===== config.mk =====
export PLATFORM = asap7
export DESIGN_NAME = w_xor_accum
export DESIGN_NICKNAME = d
export VERILOG_FILES = /design/src/rtl/w_xor_accum.sv
export SDC_FILE = /design/constraint.sdc
export NUM_CORES = 1
export LEC_CHECK = 0
export BUFFER_PORTS_ARGS = -buffer_cell BUFx2_ASAP7_75t_R
export CORE_MARGIN = 1.2
export CORE_UTILIZATION = 50
export CORNER = TC
export DETAILED_ROUTE_END_ITERATION = 6
export GPL_TIMING_DRIVEN = 0
export HOLD_SLACK_MARGIN = 12.0
export PLACE_DENSITY = 0.74
export SYNTH_ARGS = -nofsm -noshare
export SYNTH_HDL_FRONTEND = slang
export SYNTH_SLANG_ARGS = --single-unit

===== constraint.sdc =====
# times in ps, capacitances in fF
create_clock -name clk_i -period 700 [get_ports clk_i]
set_input_delay 70 -clock clk_i [delete_from_list [all_inputs] [get_ports clk_i]]
set_output_delay 70 -clock clk_i [all_outputs]
set_load 0.5 [all_outputs]

===== src/rtl/w_xor_accum.sv =====
// w_xor_accum: registered XOR/XNOR of two buses, per beat (pass) or folded over a frame (accumulate).
// Define W_XOR_ACCUM_PARITY_EN to add a registered parity bit of Y; otherwise parity_o is tied low.
module w_xor_accum #(
    parameter int WIDTH = 4,
    parameter int CNT_W = 8
) (
    input  logic             clk_i,
    input  logic             rst_n_i,
    input  logic             clr_i,
    input  logic             in_valid_i,
    input  logic [1:0]       mode_i,
    input  logic             last_i,
    input  logic [WIDTH-1:0] a_i,
    input  logic [WIDTH-1:0] b_i,
    output logic [WIDTH-1:0] y_o,
    output logic             out_valid_o,
    output logic             busy_o,
    output logic [CNT_W-1:0] cnt_o,
    output logic             ovf_o,
    output logic             parity_o
);
    typedef enum logic [1:0] {IDLE = 2'd0, ACCUM = 2'd1, DONE = 2'd2} state_e;

    localparam logic [CNT_W-1:0] CNT_MAX = '1;
    localparam logic [CNT_W-1:0] CNT_ONE = CNT_W'(1);

    state_e           state_q;
    logic [WIDTH-1:0] acc_q, y_q;
    logic             inv_q, out_valid_q, busy_q, ovf_q;
    logic [CNT_W-1:0] cnt_q;

    logic [WIDTH-1:0] ab, acc_d, y_d;
    logic             y_load;

    assign ab    = a_i ^ b_i;
    assign acc_d = acc_q ^ ab;

    // Result load decision shared by the FSM and the optional parity register.
    always_comb begin
        y_load = 1'b0;
        y_d    = y_q;
        if (!clr_i && in_valid_i) begin
            if (state_q == IDLE && (!mode_i[1] || last_i)) begin
                y_load = 1'b1;
                y_d    = ab ^ {WIDTH{mode_i[0]}};
            end else if (state_q == ACCUM && last_i) begin
                y_load = 1'b1;
                y_d    = acc_d ^ {WIDTH{inv_q}};
            end
        end
    end

    always_ff @(posedge clk_i or negedge rst_n_i) begin
        if (!rst_n_i) begin
            state_q     <= IDLE;
            acc_q       <= '0;
            y_q         <= '0;
            inv_q       <= 1'b0;
            out_valid_q <= 1'b0;
            busy_q      <= 1'b0;
            ovf_q       <= 1'b0;
            cnt_q       <= '0;
        end else if (clr_i) begin
            state_q     <= IDLE;
            acc_q       <= '0;
            y_q         <= '0;
            inv_q       <= 1'b0;
            out_valid_q <= 1'b0;
            busy_q      <= 1'b0;
            ovf_q       <= 1'b0;
            cnt_q       <= '0;
        end else begin
            out_valid_q <= y_load;
            if (y_load) y_q <= y_d;
            case (state_q)
                IDLE: begin
                    if (in_valid_i) begin
                        cnt_q <= CNT_ONE;
                        ovf_q <= 1'b0;
                        if (mode_i[1]) begin
                            inv_q  <= mode_i[0];
                            busy_q <= 1'b1;
                            if (last_i) begin
                                state_q <= DONE;
                            end else begin
                                acc_q   <= ab;
                                state_q <= ACCUM;
                            end
                        end
                    end
                end
                ACCUM: begin
                    if (in_valid_i) begin
                        acc_q <= acc_d;
                        // Saturate instead of wrapping; the lost beat is flagged sticky.
                        if (cnt_q == CNT_MAX) ovf_q <= 1'b1;
                        else                  cnt_q <= cnt_q + CNT_ONE;
                        if (last_i) state_q <= DONE;
                    end
                end
                DONE: begin
                    acc_q   <= '0;
                    state_q <= IDLE;
                    busy_q  <= 1'b0;
                end
                default: begin
                    state_q <= IDLE;
                    busy_q  <= 1'b0;
                end
            endcase
        end
    end

`ifdef W_XOR_ACCUM_PARITY_EN
    logic parity_q;

    always_ff @(posedge clk_i or negedge rst_n_i) begin
        if (!rst_n_i)    parity_q <= 1'b0;
        else if (clr_i)  parity_q <= 1'b0;
        else if (y_load) parity_q <= ^y_d;
    end

    assign parity_o = parity_q;
`else
    assign parity_o = 1'b0;
`endif

    assign y_o         = y_q;
    assign out_valid_o = out_valid_q;
    assign busy_o      = busy_q;
    assign cnt_o       = cnt_q;
    assign ovf_o       = ovf_q;

endmodule


# [Yosys cells after proc, flatten, opt, wreduce, memory -nomap -nowiden]
# Cells that the tools add are included.
[word_totals] ff_bits=22 in_bits=15 out_inout_bits=16 word_cells=86
[op_classes] n_addsub=1 eq_ne=11 n_mux=40 bitwise_logic=4 n_reduce_logical=22
[ops] op="$mux W4" n=10
[ops] op="$mux W8" n=4
[ops] op="$ne A3 B3 Y1 const B" n=6
[ops] op="$pmux W8 S2" n=1
[ops] op="$xor A4 B4 Y4" n=4
[ops] op="$mux W1" n=15
[ops] op="$mux W2" n=6
[ops] op="$pmux W4 S3" n=1
[ops] op="$reduce_and A4 Y1" n=3
[ops] op="$reduce_bool A2 Y1" n=5
[ops] op="$reduce_and A3 Y1" n=3
[ops] op="$add A8 B1 Y8 const B" n=1
[ops] op="$eq A8 B8 Y1 const B" n=1
[ops] op="$reduce_bool A3 Y1" n=2
[ops] op="$reduce_and A5 Y1" n=1
[ops] op="$pmux W1 S2" n=2
[ops] op="$pmux W2 S2" n=1
[ops] op="$reduce_bool A4 Y1" n=1
[ops] op="$logic_and A1 B1 Y1" n=3
[ops] op="$ne A3 B2 Y1 const B" n=1
[ops] op="$eq A2 B1 Y1 const B" n=1
[ops] op="$eq A2 B2 Y1 const B" n=1
[ops] op="$logic_not A1 Y1" n=2
[ops] op="$logic_not A2 Y1" n=1
[ops] op="2 further kinds" n=2

# [Longest topological paths before layout]
# Gate-level depths: netlist of the first run.
[logic_depth] depth_word=8 depth_mapped=6

# [Least setup slack after synthesis of the first run]
# Ideal clock, no wire load.
[synth_path] kind="flip-flop to flip-flop" start="register cnt_q[2] (netlist: cnt_o[2])" end="register cnt_q[2] (netlist: cnt_o[2])" t_arrival_ps=235.5 t_required_ps=681.4 setup_slack_ps=446.0 path_stages_with_launch=6 n_path_buf=0 synth_period_minus_slack_ps=254.0 path_cell_list="DFFASRHQNx1 -> OR4x1 -> OR5x1 -> AND4x2 -> XNOR2x1 -> AND2x4"
[synth_between] elab_chain_len=5
[synth_rtl] element="start, declared" line="30" rtl="logic [CNT_W-1:0] cnt_q;"
[synth_rtl] element="start signal, assigned" line="97" rtl="else cnt_q <= cnt_q + CNT_ONE;"
[synth_rtl] element="$add A8 B1 Y8" line="97"
[synth_rtl] element="$mux W8" line="96" rtl="if (cnt_q == CNT_MAX) ovf_q <= 1'b1;"
[synth_rtl] element="$mux W8" line="93" rtl="if (in_valid_i) begin"
[synth_rtl] element="$pmux W8 S2" line="75" rtl="case (state_q)"
[synth_rtl] element="$mux W8" line="63" rtl="end else if (clr_i) begin"
# Several ways; a longest one is shown, not always the timed one. The select of a mux whose other input is x is not followed.
# A chain may end at the register's enable or synchronous reset.

# [Worst setup path in the final report of the first run]
[layout_path] start="register cnt_q[1] (netlist: cnt_o[1])" end="register cnt_q[2] (netlist: cnt_o[2])"
# The elaborated chain is that of the path after synthesis.

==> results of run 1 <==
## kinds of logic (layout without fill, tap and decap cells)
group	Yosys count	in the layout	share of synthesized area (%)
compound gates	42	42	22.0
xor+xnor	19	19	14.0
buf+inv	34	66	7.89
flops	22	22	37.9
other cells	2	23	0.398
simple gates	40	40	17.8
## report_power, final
group,switching [mW],total [mW],internal [mW]
combinational,0.0125,0.0266,0.0141
clock,0.0125,0.0176,0.00507
sequential,0.00236,0.0278,0.0254
## path summary, 6_finish.rpt
kind / from / end / slack (ps) / cells past startpoint
max: cnt_o[1] / cnt_o[2] / 428 / 5
min in group clk_i: last_i / state_q[1] / 34 / 2
max reg2reg: cnt_o[1] / cnt_o[2] / 428 / 5
min: rst_n_i / cnt_o[5] / 23 / 1
min reg2reg: y_o[0] / y_o[0] / 55 / 1
max in group asynchronous: rst_n_i / acc_q[2] / 648 / 1
## flip-flops by register name (all words and copies together) (netlist names)
signal,flops
inv_q,1
ovf_o,1
busy_o,1
y_o,4
state_q,2
out_valid_o,1
acc_q,4
cnt_o,8
## critical path, cell delays in order, from the launching register on
cell         delay [ps]
DFFASRHQNx1          82
OR4x1                53
OR5x1                61
AND4x2               29
XNOR2x1              14
AND2x4               22
## metrics by stage
step	total power, mW	worst slack, ps	hold slack [ps]	instances
4_1_cts	0.0720	430	25.6	260
2_1_floorplan	0.0496	446	48.8	180
3_3_place_gp	0.0548	437	57.0	256
6_report	0.0720	428	23.2	260
3_5_place_dp	0.0553	435	57.8	256
5_1_grt	0.0749	423	25.2	260
## synth_stat cells, drive strengths merged
cell       number
OA211           2
TIELO           1
OAI21           2
AND3            4
AND4            2
INV            27
DFFASRHQN      22
OA21           10
TIEHI           1
OR5             1
AND2            7
BUF             7
NAND2           5
OR3             7
AND5            2
NAND3           1
AO221           1
AO21           15
OR4             6
OAI22           7
AOI211          2
XNOR2          19
NOR2            3
AOI221          2
OR2             2
AOI21           1
## layout by cell type, fill, tap and decap left out, drive strengths merged
cell type,n
BUF,38
INV,28
DFFASRHQN,22
TIEHI,22
XNOR2,19
AO21,15
OA21,10
OR3,7
OAI22,7
AND2,7
OR4,6
NAND2,5
AND3,4
NOR2,3
OR2,2
AND5,2
AOI211,2
OAI21,2
OA211,2
AOI221,2
AND4,2
NAND3,1
AOI21,1
OR5,1
AO221,1
TIELO,1
## final cells by class
class,count,area (sq um),share of cell area [%]
timing repair buffer,28,2.04,7.66
sequential,22,8.34,31.3
clock buffer,3,0.219,0.821
tap,48,1.40,5.25
buffer,7,0.539,2.02
inverter,27,1.20,4.49
clock inverter,1,0.0729,0.274
multi-input combinational,101,11.8,44.4
tie,23,1.01,3.77
## metal layers
layer	vias up	track usage (%)	wire, um
M1	616	-	-
M2	849	15.3	161
M3	100	13.7	209
M4	18	2.38	46
M5	0	2.11	15
M6	0	0	0
M7	-	0	0
==> metrics, run 1 <==
status finished, final reports clean; crit path launch type flip-flop; largest fanout on the critical path 4; routed len/inst around 1.7 um; RSZ-0062 raised after global routing false; RD Place Congestion 0.477; critical path class flip-flop to flip-flop; Finished Cell Area 26.7 sq um; Worst Setup End Kind flip-flop; final WL 433 um; Worst Tran Pin Value 95.4 ps; Worst-path clk slew 43 ps; final antenna-violating net count 0; TritonRoute pass-1 iters 3; CTS Buf Count 3; ratio of cells with drive above 1 in the final layout 37.7%; dpl cell area roughly 26 sq um; CTS tree built; final hold vios 0; critical path required time around 740 ps; Max Clock Freq 3680 MHz; area leader, netlist DFFASRHQNx1; GRT Util Overall 6.88%; Initial Util about half; Synth top area share 37.9%; Post-route DRC 0; Power Density about 2700 nW/um^2; Synth Area per Inst 0.138 sq um; Seq cells post-synth 22; maximum vdd drop 0.000726 V; Die Wd 9.03 um; GR Overflow Total 0; period utilization 38.8%; routed vias/inst between 6 and 7; Die Y 9.03 um; first-pass GRT wire length between 700 and 800 um; Tmin final 272 ps; core footprint 42.7 sq um; Area growth, synth to finish 21.1%; Final Util 62.4%; leak pwr 18.4 nW; crit path DAT around 310 ps; largest net degree at the start of global routing 23; # rows 24; setup-violating endpoint count in the final report 0; fin nets between 200 and 250; worst hold-check path type input port to asynchronous set/reset pin; total number of vias 1,583; vias in the first global route roughly 1,500; Fillers 250; synthesized area 22.0 sq um; Max Cap Viol 0; fin. max-slew vios 0; setup TNS 0 ps; # IOs 31; post-cts sizing count 0; placed wire-length estimate around 340 um; Skew-Pair Late Insertion Delay 51 ps; antenna cell count 0; Setup Fix Bufs, Post-CTS 0; I/O Buffers 28; top post-synthesis cells by area DFFASRHQNx1 38%, XNOR2x2 12%, AO21x1 6.0%; register area share after synthesis 37.9%; Root Driver BUFx2; CTS H-tree lvls 1; worst relative slew slack 70.2%; Unique masters post-synth 32; die area 81.6 sq um; Post-CTS Hold Fix Bufs 0; Worst Skew approximately 5.4 ps; clk sinks 22; total number of yosys warnings 1; Bufs on Longest Clock Path 2; Cells after Synth 159; initial drt markers 52
Note: power is estimated with default switching activity, not from simulation.
==> inputs of run 2 (changes only) <==
Settings changed: PLACE_DENSITY 0.74 to 0.77.
Clock period 700 ps to 240 ps, I/O delays scaled along.
==> run 2 against run 1 <==
Net effect: the run now ends with negative setup slack unresolved; combinational power increased to 3.2 times the previous value; cell area grew 8.2%; first-iteration DRC count is 44% lower; wire length is 4.4% higher; hold slack lost 7.6 ps; power grew to 3.0 times the previous value; die area stayed put; sequential cell count did not move; global-route usage barely moved; critical path type unchanged; critical endpoint unchanged; largest cell class unchanged; highest routed layer unchanged.
==> metrics, run 2 (synthesis results as in run 1) <==
status complete, but fails checks; failing checks negative setup slack; GRT Max-Usage Layer M3; Post-route DRC 0; I/O Buffers 28; die area 81.6 sq um; largest fanout on the critical path 4; M4 GRT Util between 2 and 2.5%; Finished Cell Area 28.8 sq um; Power Density roughly 7500 nW/um^2; CTS H-tree lvls 1; TritonRoute pass-1 iters 4; most common cell after layout, fill and taps aside BUFx2; placed insts 256; leak pwr around 23 nW; clk sinks 22; core footprint 42.7 sq um; Initial Util 51.5%; worst relative slew slack between 70% and 80%; hold slack final 15.6 ps; crit path DAT 284 ps; Max Cap Viol 0; Post-Place Worst Slack -25.4 ps; RSZ-0062 raised after global routing true; worst setup path startpoint cnt_o[7]; GR Overflow Total 0; most frequent cells in the layout 41 x BUFx2, 25 x INVx1, 22 x DFFASRHQNx1, 22 x TIEHIx1, 17 x XNOR2x2; fin. max-slew vios 0; # IOs 31; critical path required time 280 ps; final antenna-violating net count 0; routed vias/inst 6.25; dpl cell area 26.4 sq um; hold path start mode_i[1]; Worst Skew approximately 4.8 ps; ratio of cells with drive above 1 in the final layout between 40 and 50%; initial drt markers 29; Skew-Pair Late Insertion Delay between 50 and 60 ps; max reg flops 8; setup-violating endpoint count in the final report 5; fin cells between 200 and 300; vias in the first global route 1,612; GRT Util Overall 6.88%; Worst-path clk slew 43 ps; total number of vias 1,755; Die Wd 9.03 um; Tmin final approximately 240 ps; fin nets 249; RD Place Congestion 0.477; M3 GRT Util 14.9%; period utilization 102%; routed len/inst approximately 1.6 um; critical path class flip-flop to flip-flop; worst hold-check path type input port to flip-flop; Final Util between 60% and 70%; largest net degree at the start of global routing 23; Root Driver BUFx2; Worst R2R Start cnt_o[7]; final hold vios 0; setup TNS -7.80 ps; CTS tree built; GR Util M2 14.5%; maximum vdd drop 0.00253 V; Worst Tran Pin Value 93.4 ps; Die Y 9.03 um; final WL 452 um; crit path launch type flip-flop; first-pass GRT wire length 721 um; Worst Setup End Kind flip-flop; Area growth, synth to finish 31.0%; antenna cell count 0; Max Clock Freq between 4000 and 5000 MHz; CTS Buf Count 3; worst setup margin -3.74 ps; # rows 24; Bufs on Longest Clock Path 2; post-route total power 0.217 mW; placed wire-length estimate around 330 um
## run 2: changes by cell type in the layout (fill, tap and decap cells not counted), sizes merged
cell	delta
BUF	+21
## run 2: path summary, 6_finish.rpt
check	end	slack (ps)	cells past startpoint
worst min register to register	y_o[0]	55	1
min in group asynchronous	ovf_o	25	4
worst max-delay path	cnt_o[2]	-4	5
max in group asynchronous	acc_q[3]	188	4
worst max register to register	cnt_o[2]	-4	5
worst min-delay path	busy_o	16	3
## run 2: power breakdown
group | total (mW) | internal [mW] | switching (mW)
registers | 0.0807 | 0.0741 | 0.00660
logic | 0.0847 | 0.0462 | 0.0385
clock network | 0.0516 | 0.0148 | 0.0368
total | 0.217 | 0.135 | 0.0819
## run 2: metal layers
metal / up-vias / share of wire, % / routed length [um]
M1: 657 / - / -
M2: 952 / 33 / 148
M3: 128 / 52 / 237
M4: 18 / 12 / 53
M5: 0 / 2.7 / 12
M6: 0 / 0 / 0
M7: - / 0 / 0
## run 2: cell type report
| cell class | count | area (sq um) |
|---|---|---|
| repair buffers | 49 | 3.78 |
| multi-input cells | 101 | 12.0 |
| well taps | 48 | 1.40 |
| inverters | 27 | 1.22 |
| clock inverters | 1 | 0.0729 |
| tie cells | 23 | 1.01 |
| fillers | 205 | 13.9 |
| plain buffers | 7 | 0.744 |
| flip-flops and latches | 22 | 8.34 |
| clock buffers | 3 | 0.219 |
## run 2: repair_timing
item | CTS | global route
pin swaps | 7 | 5
hold buffers | 7 | 0
endpoints found under the hold margin | 24 | 0
gates resized for setup | 6 | 7
endpoints found under the setup margin | 13 | 11
setup buffers | 7 | 7
## run 2: critical path, cell delays in order, from the launching register on
cell	delay, ps
DFFASRHQNx1	80
OR2x2	35
OR5x1	57
AND4x2	27
XNOR2x1	13
AND2x4	20
